$ cat src/rtl/cache_block_responder.sv
// cache_block_responder: moves one cache block between the cache's FIFO port and a word-wide backing memory.
module cache_block_responder #(
  parameter int BW_ADDR  = 24,
  parameter int BW_BLOCK = 2
) (
  input  logic               clock_i,
  input  logic               reset_i,
  input  logic               req_i,
  input  logic               rw_i,
  input  logic [BW_ADDR-1:0] add_i,
  output logic               ready_req_o,
  input  logic               write_i,
  input  logic [31:0]        data_i,
  output logic               ready_write_o,
  input  logic               read_i,
  output logic [31:0]        data_o,
  output logic               ready_read_o,
  output logic               mem_req_o,
  output logic               mem_rw_o,
  output logic [BW_ADDR-1:0] mem_addr_o,
  output logic [31:0]        mem_data_o,
  input  logic               mem_ack_i,
  input  logic [31:0]        mem_data_i,
  output logic               err_o
);
  localparam int N = 2 ** BW_BLOCK;
  localparam logic [BW_BLOCK:0] NC = (BW_BLOCK+1)'(N);
  localparam logic [BW_BLOCK:0] LAST = NC - 1'b1;
  localparam logic [BW_ADDR-1:0] OFS = BW_ADDR'(N - 1);
  typedef enum logic [1:0] {IDLE, READ, WRITE} state_t;
  state_t state_q, state_d;
  logic [BW_ADDR-1:0] base_q, base_d, mem_addr_q, mem_addr_d;
  logic [BW_BLOCK:0] issued_q, issued_d, done_q, done_d, count_q, count_d;
  logic [BW_BLOCK-1:0] wptr_q, wptr_d, rptr_q, rptr_d;
  logic mem_req_q, mem_req_d, mem_rw_q, mem_rw_d, err_q, err_d;
  logic [31:0] fifo_q [N];
  logic ack, push, pop, rd_ok, wr_ok;
  logic [31:0] head, push_data;
  assign head = fifo_q[rptr_q];
  always_comb begin
    ack = mem_ack_i && mem_req_q;
    rd_ok = state_q == READ && count_q != '0;
    wr_ok = state_q == WRITE && issued_q < NC && count_q < NC;
    push_data = state_q == READ ? mem_data_i : data_i;
    push = 1'b0;
    pop = 1'b0;
    state_d = state_q;
    base_d = base_q;
    issued_d = issued_q;
    done_d = done_q;
    mem_req_d = mem_req_q;
    mem_rw_d = mem_rw_q;
    mem_addr_d = mem_addr_q;
    case (state_q)
      IDLE: if (req_i) begin
        state_d = rw_i ? WRITE : READ;
        base_d = add_i & ~OFS;
        mem_rw_d = rw_i;
        done_d = '0;
        issued_d = rw_i ? '0 : (BW_BLOCK+1)'(1);
        mem_req_d = !rw_i;
        mem_addr_d = rw_i ? mem_addr_q : add_i & ~OFS;
      end
      READ: begin
        push = ack;
        pop = read_i && rd_ok;
        // A new word is only fetched once the previous one has landed, so count alone bounds FIFO space
        if (ack) mem_req_d = 1'b0;
        else if (!mem_req_q && issued_q < NC && count_q < NC) begin
          mem_req_d = 1'b1;
          mem_addr_d = base_q | BW_ADDR'(issued_q[BW_BLOCK-1:0]);
          issued_d = issued_q + 1'b1;
        end
        if (pop) done_d = done_q + 1'b1;
        if (pop && done_q == LAST) state_d = IDLE;
      end
      WRITE: begin
        push = write_i && wr_ok;
        pop = ack;
        if (push) issued_d = issued_q + 1'b1;
        if (ack) begin
          mem_req_d = 1'b0;
          done_d = done_q + 1'b1;
          if (done_q == LAST) state_d = IDLE;
        end else if (!mem_req_q && (count_q != '0 || push)) begin
          mem_req_d = 1'b1;
          mem_addr_d = base_q | BW_ADDR'(done_q[BW_BLOCK-1:0]);
        end
      end
      default: state_d = IDLE;
    endcase
    count_d = count_q + (BW_BLOCK+1)'(push) - (BW_BLOCK+1)'(pop);
    wptr_d = wptr_q + BW_BLOCK'(push);
    rptr_d = rptr_q + BW_BLOCK'(pop);
    err_d = err_q | (write_i && !wr_ok) | (read_i && !rd_ok) | (mem_ack_i && !mem_req_q);
  end
  always_ff @(posedge clock_i or posedge reset_i) begin
    if (reset_i) begin
      state_q <= IDLE;
      base_q <= '0;
      mem_addr_q <= '0;
      issued_q <= '0;
      done_q <= '0;
      count_q <= '0;
      wptr_q <= '0;
      rptr_q <= '0;
      mem_req_q <= 1'b0;
      mem_rw_q <= 1'b0;
      err_q <= 1'b0;
    end else begin
      state_q <= state_d;
      base_q <= base_d;
      mem_addr_q <= mem_addr_d;
      issued_q <= issued_d;
      done_q <= done_d;
      count_q <= count_d;
      wptr_q <= wptr_d;
      rptr_q <= rptr_d;
      mem_req_q <= mem_req_d;
      mem_rw_q <= mem_rw_d;
      err_q <= err_d;
    end
  end
  always_ff @(posedge clock_i) begin
    if (push) fifo_q[wptr_q] <= push_data;
  end
  assign ready_req_o = state_q == IDLE;
  assign ready_read_o = rd_ok;
  assign ready_write_o = wr_ok;
  assign data_o = rd_ok ? head : '0;
  assign mem_req_o = mem_req_q;
  assign mem_rw_o = mem_rw_q;
  assign mem_addr_o = mem_addr_q;
  assign mem_data_o = (mem_req_q && mem_rw_q) ? head : '0;
  assign err_o = err_q;
endmodule
$ cat config.mk
export PLATFORM = ihp-sg13g2
export DESIGN_NAME = cache_block_responder
export DESIGN_NICKNAME = d
export VERILOG_FILES = /design/src/rtl/cache_block_responder.sv
export SDC_FILE = /design/constraint.sdc
export NUM_CORES = 1
export LEC_CHECK = 0
export BUFFER_PORTS_ARGS = -buffer_cell sg13g2_buf_1
export CAP_MARGIN = 20
export CORE_MARGIN = 17
export CORE_UTILIZATION = 35
export CTS_CLUSTER_DIAMETER = 100
export DETAILED_ROUTE_END_ITERATION = 8
export MAX_ROUTING_LAYER = Metal4
export SETUP_SLACK_MARGIN = 0.5
export SYNTH_ARGS = -nofsm -noshare
export SYNTH_HDL_FRONTEND = slang
export SYNTH_SLANG_ARGS = --single-unit
$ cat constraint.sdc
create_clock -name clock_i -period 4.9 [get_ports clock_i]
set_input_delay 0.735 -clock clock_i [delete_from_list [all_inputs] [get_ports clock_i]]
set_output_delay 0.735 -clock clock_i [all_outputs]
set_load 0.01 [all_outputs]
# == After elaboration in Yosys (flattened, before gate mapping) ==
# Memories as Yosys holds them, arrays and structs flattened.
# Index checks and enable logic that the tools add are counted.
# totals
ramBits,128
output_inout_bits,94
n_memories,1
wordCells,105
register_bits,64
# memory_table
name,depth,word_bits,rd,rd_clocked_by_memory_dff,write_ports,line_no,text
fifo_q,4,32,1,0,1,36,logic [31:0] fifo_q [N];
# op_classes
reduce_logical,28
bitwise_logic,5
magnitude_cmp,2
muxes,36
addsub,6
eq_ne,16
# ops
operator,count
$mux 24,6
$mux 32,3
$pmux 24 s3,1
$or 24x2->24,2
$mux 3,7
$pmux 3 s3,2
$logic_and 1x1->1,14
$ne 2x1->1 const B,6
$reduce_and 4->1,3
$mux 2,5
$ne 2x2->1 const B,5
$mux 1,8
$reduce_and 7->1,1
$add 3x1->3 const B,2
$lt 3x3->1 const B,2
$ne 3x2->1 const B,2
$pmux 2 s3,1
$reduce_bool 3->1,2
$reduce_and 5->1,1
$add 2x1->2,2
$logic_not 1->1,4
$pmux 1 s2,2
$add 3x1->3,1
$eq 3x2->1 const B,1
8 further kinds,10

# == Longest topological paths before layout ==
# Gate-level depths: netlist of run 1.
# depth
depth_word,9
ltp_mapped,10

# == Worst setup path after synthesis of run 1 ==
# Ideal clock, no wire load.
# synth_timing
path_kind,register -> output
startpoint,register rptr_q[0]
endpoint,output port data_o[31]
required_ns,4.165
arrival_time_ns,1.102
setup_slack_ns,3.063
stages_incl_launch_ff,5
path_cell_list,dfrbpq_1 > buf_1 > buf_1 > mux4_1 > and2_1
# synth_via
elab_chain_len,2
# synth_lines
item,line_no,text
from (decl),34,"logic [BW_BLOCK-1:0] wptr_q, wptr_d, rptr_q, rptr_d;"
from (signal assigned),118,rptr_q <= rptr_d;
$mem_v2 4x32,n/a,
$mux 32,130,assign data_o = rd_ok ? head : '0;
to (decl),16,"output logic [31:0] data_o,"
# No other way between the ends.

# == Worst setup path after layout of run 1 ==
# layout_timing
startpoint,register rptr_q[0]
endpoint,output port mem_data_o[19]
# layout_via
elab_chain_len,2
# layout_lines
item,line_no,text
$mem_v2 4x32,n/a,
$mux 32,134,assign mem_data_o = (mem_req_q && mem_rw_q) ? head : '0;
to (decl),21,"output logic [31:0] mem_data_o,"
# No other way between the ends.

==> flow_summary.yaml, run 1 <==
global_routing:
  grt_max_degree: 17
  grt_pass1_vias: 6769
  grt_util_all_layers_pct: 8.86
  grt_overflow: 0
  grt_antenna_before_repair: 0
  grt_pass1_wl_um: 47700
timing:
  finalSetupViolations: 0
  setup_tns_ps: 0
  hold_viol_final: 0
  slew_headroom_pct: 78.9
  hold_ws_ps: 284
  drv_fanout: 1
  finalClockSkew_ps: 6.67
  slew_violations: 0
  period_minus_slack_ps: 2840
  finalCritPeriodShare_pct: 58.1
  worst_pin_slew_ps: 530
  grt_setup_unrepaired: "false"
  fin_ws_ps: 2060
  fmax_mhz: 352
route:
  drtIter0Drc: 213
  drt-total-wl_um: 31000
  antenna_left: 0
  vias: 6006
  drt-metal2-wl_um: 16600
  first_pass_iters: 4
  vias_per_cell: 5.66
  wl_per_cell_um: 29.2
  dr_wl_metal4_um: 238
  metal3_wirelength_um: 14200
  drc_errors: 0
pwr:
  peakVddDrop_mv: 2.75
  p_int_mw: 5.30
  p_sw_mw: 1.58
  switching_share_pct: 23.0
  total_leakage_power_nw: 1810
  comb_power_share_pct: 29.4
  power_density_nw_per_um2: 334
  p_seq_share_pct: 49.6
  clockPowerShare_pct: 21.0
floorplan:
  rows: 57
  taps: 0
  die_area_um2: 64500
  core_um2: 47300
  die_w_um: 254
  initial_utilization_pct: 35.8
  num_io_pins: 189
  die-height_um: 254
run_status:
  outcome: "finished with violations"
  violations: "fanout limit"
clock_tree:
  numCtsBuffers: 49
  clk_pin_slew_worst_paths_ps: 30
  cts_max_level: 5
  clkLatencyLatePin_ps: 380
  cts_tree: "built"
  clk_root_buffer_cell: "buf_8"
  cts_max_path_buffers: 3
  cts_num_sinks: 192
  ctsHoldBuffers: 0
  cts_resized: 0
  cts_setup_buffers: 0
worst_setup_path:
  cp-end-kind: "primary output"
  worstPathMaxFanout: 8
  worstPathRequired_ps: 4160
  r2r_cells: 9
  start_kind: "flop"
  crit_type: "flop to primary output"
  cp.arrival_ps: 2110
logic_synthesis:
  netlist_area_um2: 16900
  synth_common_cells: "216 x mux2_1, 192 x dfrbpq_1, 43 x nor2b_1"
  ys_types: 32
  synth-main-ff-cell: "dfrbpq_1"
  ys_seq_elements: 192
  yosys.area.top_type: "dfrbpq_1"
  yosys.cell_count.top_type: "mux2_1"
  synth_seq_area_share_pct: 55.6
  syn_inst: 688
  synth_area_per_cell_um2: 24.6
  synth_top_area_share_pct: 55.6
  yosysWarnings: 1
  yosys-top-cells-area: "dfrbpq_1 56%, mux2_1 23%, mux4_1 7.2%"
layout:
  final_nets: 1159
  utilization_pct: 43.6
  regArea_um2: 9410
  area_growth_pct: 21.7
  diodes: 0
  drive_gt1_share_pct: 5.08
  multi_input_area_um2: 6880
  filler_cell_count: 2704
min_path:
  worstHoldPathType: "flop to flop"
  holdPathStages: 2
placement:
  portBuffers: 186
  dp_hpwl_um: 24300
  place_ws_ps: 2120
  place.gp.congestion: 0.675
flow_run:
  maxCapViolCount: 0
per-stage QoR:
step | cells | cell area [um2] | power (mW)
after floorplan | 815 | 17800 | 4.95
after global placement | 1013 | 19100 | 5.45
after detailed placement | 1013 | 19100 | 5.49
after CTS | 1062 | 20600 | 6.95
after global routing | 1062 | 20600 | 7.23
final | 1062 | 20600 | 6.89
path summary, 6_finish.rpt:
path / startpoint / to / slack [ps]
worst min-delay path: mem_addr_o[20] / mem_addr_o[20] / 280
worst max register to register: state_q[1] / fifo_q[0][17] / 2530
worst min register to register: mem_addr_o[20] / mem_addr_o[20] / 280
min in group asynchronous: reset_i / mem_addr_o[10] / 610
worst max-delay path: rptr_q[0] / mem_data_o[19] / 2060
max in group asynchronous: reset_i / mem_addr_o[18] / 3510
metal layers:
layer	track usage, %	up-vias	part of all wire, %
Metal1	-	3264	-
Metal2	15.6	2706	54
Metal3	10.6	36	46
Metal4	0	0	0.77
Metal5	-	-	0
critical path: stages (launching register included):
cell and delay (ps):
dfrbpq_1 370, buf_1 410, buf_1 430, mux4_1 340, nor2b_1 90, buf_1 100
power groups by stage:
stage,logic [mW],registers (mW),clock network (mW)
2_1_floorplan,1.61,3.35,0
3_3_place_gp,2.02,3.43,0
3_5_place_dp,2.05,3.44,0
4_1_cts,2.06,3.43,1.47
5_1_grt,2.22,3.48,1.53
6_report,2.02,3.42,1.45
cells by family after synthesis:
family	synth area share, %
muxes	30.4
DFF	55.6
and+or+nand+nor	7.22
buffers and inverters	3.71
AOI/OAI and AO/OA	2.49
xor gates and xnor gates	0.600
other	0.0429
layout make-up:
class / instances / area share, %
timing repair buffer: 253 / 8.91
multi-input combinational: 432 / 33.4
clock buffer: 49 / 7.30
tie: 128 / 4.51
inverter: 8 / 0.211
sequential: 192 / 45.7
placed cells by master (no fill, tap or decap), drive strengths merged:
cell and count:
and4 1, and3 1, o21ai 22, a221oi 2, nand2 15, xnor2 7, buf 302, nand3 4
a21oi 15, nor3 6, a21o 1, mux2 216, nor2 12, nand2b 4, tiehi 128, a22oi 4
nor4 3, inv 8, and2 37, or3 1, or2 2, mux4 32, nor2b 43, dfrbpq 192
nand3b 4
state kept, by name, summed over array words and instances (netlist names):
signal,cells
state_q,2
issued_q,3
mem_addr_o,24
rptr_q,2
count_q,3
fifo_q,128
mem_req_o,1
wptr_q,2
mem_rw_o,1
done_q,3
err_o,1
base_q,22
Note: power is estimated with default switching activity, not from simulation.
==> run 2: changes to the inputs <==
- clock period: 4.9 -> 2.3 ns (I/O delays scaled with it)
==> flow_summary.yaml, run 2 (synthesized netlist as in run 1, its figures left out) <==
layout:
  final_common_cell: "buf_1"
  finalInstanceArea_um2: 21000
  drive_gt1_share_pct: 8.30
  area_growth_pct: 23.8
  largest_reg_flops: 128
  diodes: 0
  final_nets: 1181
  regMostFlops: "fifo_q"
  final_cell_mix: "245 x buf_1, 216 x mux2_1, 190 x dfrbpq_1"
  fin_cells: 1084
global_routing:
  grt_antenna_before_repair: 0
  grt_pass1_vias: 6864
  grt_pass1_wl_um: 48000
  grt_util_all_layers_pct: 8.89
  grt_overflow: 0
  grt_max_degree: 17
worst_setup_path:
  start_kind: "flop"
  reg2reg_slack_ps: 660
  path_buf_inv: 4
  cp_top_family: "simple AND/OR/NAND/NOR gates"
  worstPathMaxFanout: 8
  crit_type: "flop to primary output"
  worstPathRequired_ps: 1960
  cp-end-kind: "primary output"
  slowest_delay_ps: 240
  critPathSlowestCell: "dfrbpq_1"
  crit_path_cell_trace: "nor3_2 -> nor2_2 -> buf_8 -> buf_1 -> buf_2 -> and2_1 -> buf_1"
  cp.arrival_ps: 1350
  crit_top_cell: "buf_1"
clock_tree:
  cts_max_level: 5
  numCtsBuffers: 49
  cts_max_path_buffers: 3
  cts_num_sinks: 192
  clkLatencyLatePin_ps: 370
  cts_tree: "built"
  clk_pin_slew_worst_paths_ps: 30
  clk_root_buffer_cell: "buf_8"
timing:
  finalClockSkew_ps: 4.59
  worst_pin_slew_ps: 455
  drv_fanout: 1
  period_minus_slack_ps: 1700
  hold_viol_final: 0
  finalSetupViolations: 0
  slew_violations: 0
  setup_tns_ps: 0
  slew_headroom_pct: 81.8
  grt_setup_unrepaired: "true"
  fin_ws_ps: 604
  fmax_mhz: 590
  finalCritPeriodShare_pct: 73.7
pwr:
  total_leakage_power_nw: 1790
  p_int_mw: 11.4
  peakVddDrop_mv: 7.21
  p_sw_mw: 3.39
  comb_power_share_pct: 29.8
  p_seq_share_pct: 49.3
  power_density_nw_per_um2: 705
  clockPowerShare_pct: 20.9
  switching_share_pct: 22.9
placement:
  dp.cells: 1020
  dp_hpwl_um: 23800
  place.gp.congestion: 0.679
  place_area_um2: 19200
  place_ws_ps: 442
  portBuffers: 186
route:
  drt-metal2-wl_um: 16700
  drt-total-wl_um: 31300
  first_pass_iters: 4
  vias_per_cell: 5.58
  antenna_left: 0
  drc_errors: 0
  dr_wl_metal4_um: 177
  metal3_wirelength_um: 14500
  drtIter0Drc: 197
  wl_per_cell_um: 28.9
  vias: 6053
floorplan:
  taps: 0
  core_um2: 47300
  rows: 57
  die-height_um: 254
  num_io_pins: 189
  die_w_um: 254
  initial_utilization_pct: 35.8
  die_area_um2: 64500
flow_run:
  maxCapViolCount: 0
run_status:
  outcome: "finished with violations"
  violations: "fanout limit"
min_path:
  worstHoldPathType: "input port to flop"
-- run 2: worst paths after layout --
kind / cells past startpoint / endpoint / startpoint
min reg2reg: 2 / mem_addr_o[22] / mem_addr_o[22]
max reg2reg: 8 / mem_addr_o[18] / state_q[0]
max: 7 / data_o[25] / count_q[2]
min in group asynchronous: 2 / mem_addr_o[8] / reset_i
max in group asynchronous: 4 / rptr_q[0] / reset_i
min: 2 / base_q[21] / add_i[21]
-- run 2: power groups by stage --
stage	Combinational (mW)	Sequential [mW]	Clock [mW]
finish	4.41	7.29	3.08
global route	4.82	7.43	3.27
global placement	4.32	7.32	0
CTS	4.43	7.31	3.13
detailed placement	4.37	7.35	0
floorplan	3.42	7.13	0
-- run 2: routing by layer --
metal | global-route usage [%] | up-vias | share of wire (%)
Metal5 | - | - | 0
Metal4 | 0 | 0 | 0.57
Metal3 | 10.8 | 33 | 46
Metal2 | 15.3 | 2712 | 53
Metal1 | - | 3308 | -
-- run 2: through the flow --
| step | hold WS (ps) | utilization [%] | power [mW] |
|---|---|---|---|
| finish | 177 | 44.3 | 14.8 |
| global placement | 272 | 40.6 | 11.6 |
| detailed placement | 276 | 40.6 | 11.7 |
| global route | 141 | 44.3 | 15.5 |
| CTS | 147 | 44.0 | 14.9 |
| floorplan | 268 | - | 10.6 |
-- run 2: worst reg2reg max path, delay by kind of cell (launching register included) --
kind                   cells  stage delay, ps
AND/OR/NAND/NOR            3             260
flip-flops                 1             180
AO/OA/AOI/OAI              2             450
buffers and inverters      3             610
-- run 2: layout make-up --
type | instances | area (um2)
fill | 2695 | 26300
sequential | 192 | 9410
multi-input combinational | 432 | 6900
timing repair buffer | 275 | 2170
clock buffer | 49 | 1500
tie | 128 | 929
inverter | 8 | 43.5
-- run 2: repair_timing --
| action | 4_1_cts | 5_1_grt |
|---|---|---|
| setup buffers | 4 | 11 |
| hold buffers | 0 | 0 |
| setup endpoints to repair | 116 | 127 |
| resized for setup | 12 | 11 |
| pin swaps | 1 | 3 |
==> run 3: changes to the inputs <==
- clock period: 2.3 -> 1.8 ns (I/O delays scaled with it)
==> flow_summary.yaml, run 3 (synthesized netlist as in run 1, its figures left out) <==
worst_setup_path:
  worstPathRequired_ps: 2050
  cp-end-kind: "flop"
  r2r_cells: 20
  crit_type: "flop to flop"
  worstReg2RegEnd: "mem_req_o"
  cp.arrival_ps: 1850
  start_kind: "flop"
  reg2reg_slack_ps: 200
  rr_startpoint: "state_q[1]"
  worstPathMaxFanout: 3
route:
  vias: 6413
  wl_per_cell_um: 29.1
  drtIter0Drc: 208
  drc_errors: 0
  vias_per_cell: 5.52
  antenna_left: 0
  drt-total-wl_um: 33800
  first_pass_iters: 6
clock_tree:
  cts_max_level: 5
  clkLatencyLatePin_ps: 370
  cts_num_sinks: 192
  cts_tree: "built"
  clk_pin_slew_worst_paths_ps: 30
  clk_root_buffer_cell: "buf_8"
  ctsHoldBuffers: 0
  cts_max_path_buffers: 3
  numCtsBuffers: 49
layout:
  drive_gt1_share_pct: 20.6
  final_cell_mix: "216 x mux2_1, 200 x buf_1, 184 x dfrbpq_1"
  filler_cell_count: 2599
  largest_reg_flops: 128
  area_growth_pct: 35.0
  regMostFlops: "fifo_q"
  final_nets: 1259
  diodes: 0
  final_common_cell: "mux2_1"
  utilization_pct: 48.3
pwr:
  power_density_nw_per_um2: 898
  peakVddDrop_mv: 9.29
  total_leakage_power_nw: 1720
timing:
  hold_viol_final: 0
  drv_fanout: 1
  setup_tns_ps: 0
  finalClockSkew_ps: 6.01
  worst_pin_slew_ps: 236
  period_minus_slack_ps: 1600
  fmax_mhz: 625
  finalSetupViolations: 0
  finalCritPeriodShare_pct: 89.0
  slew_headroom_pct: 90.6
  grt_setup_unrepaired: "true"
  slew_violations: 0
run_status:
  violations: "fanout limit"
  outcome: "finished with violations"
floorplan:
  taps: 0
  num_io_pins: 189
  rows: 57
  core_um2: 47300
  die_area_um2: 64500
  die-height_um: 254
  die_w_um: 254
  initial_utilization_pct: 35.8
global_routing:
  grt_pass1_vias: 7172
  grt_max_degree: 17
  grt_util_all_layers_pct: 9.34
  grt_overflow: 0
  grt_antenna_before_repair: 0
  grt_pass1_wl_um: 50800
placement:
  portBuffers: 186
  dp_hpwl_um: 24500
  place.gp.congestion: 0.675
min_path:
  worstHoldPathType: "input port to flop"
  hold_path_end: "base_q[5]"
  worstHoldStart: "add_i[5]"
  holdPathStages: 2
flow_run:
  maxCapViolCount: 0
run 3: how the worst max path moves through the flow:
stage	start	to	slack, ps	cells past startpoint
after CTS	rptr_q[0]	mem_data_o[7]	280	5
after detailed placement	write_i	fifo_q[2][20]	210	7
after global placement	count_q[2]	mem_addr_o[16]	210	8
after floorplan	state_q[0]	fifo_q[0][10]	430	9
after global routing	state_q[1]	mem_req_o	110	20
final	state_q[1]	mem_req_o	200	20
run 3: final cells by class:
class / instances / area, um2 / share of cell area, %
clock buffers: 49 / 1500 / 6.59
inverters: 8 / 58.1 / 0.254
multi-input cells: 432 / 6970 / 30.5
flip-flops and latches: 192 / 9420 / 41.2
tie cells: 128 / 929 / 4.07
repair buffers: 353 / 3960 / 17.3
run 3: routing by layer:
metal / up-vias / global-route usage, % / routed length (um) / part of all wire (%)
Metal5: - / - / 0 / 0
Metal4: 0 / 0 / 322 / 0.95
Metal3: 63 / 11.6 / 15600 / 46
Metal2: 2898 / 15.8 / 17900 / 53
Metal1: 3452 / - / - / -
run 3: power by group:
part	switching (mW)	internal, mW
registers	0.732	8.59
logic	2.64	4.59
clock network	1.31	2.64
run 3: worst max-delay path: stages, from the launching register on:
cell	delay (ps)
dfrbpq_2	200
buf_8	90
inv_8	20
nand2_2	60
buf_1	70
buf_1	60
buf_1	70
buf_2	70
buf_1	60
buf_1	70
buf_1	60
buf_1	60
buf_1	60
buf_1	60
buf_1	60
buf_1	70
buf_1	60
buf_1	60
buf_1	70
o21ai_1	90
o21ai_1	70
run 3: per-stage QoR:
stage / instance area [um2] / worst slack, ps / total power, mW / hold WS [ps] / instances
after floorplan: 17900 / 426 / 13.5 / 268 / 815
after global placement: 19300 / 213 / 14.9 / 273 / 1031
after detailed placement: 19300 / 209 / 15.0 / 278 / 1031
after CTS: 22200 / 277 / 20.0 / 67.4 / 1143
after global routing: 22800 / 114 / 21.4 / 70.8 / 1162
final: 22800 / 199 / 20.5 / 102 / 1162
run 3: timing repair:
item / 4_1_cts / 5_1_grt
gates resized for setup: 195 / 69
pin swaps: 8 / 7
setup buffers: 63 / 19
setup endpoints to repair: 241 / 219
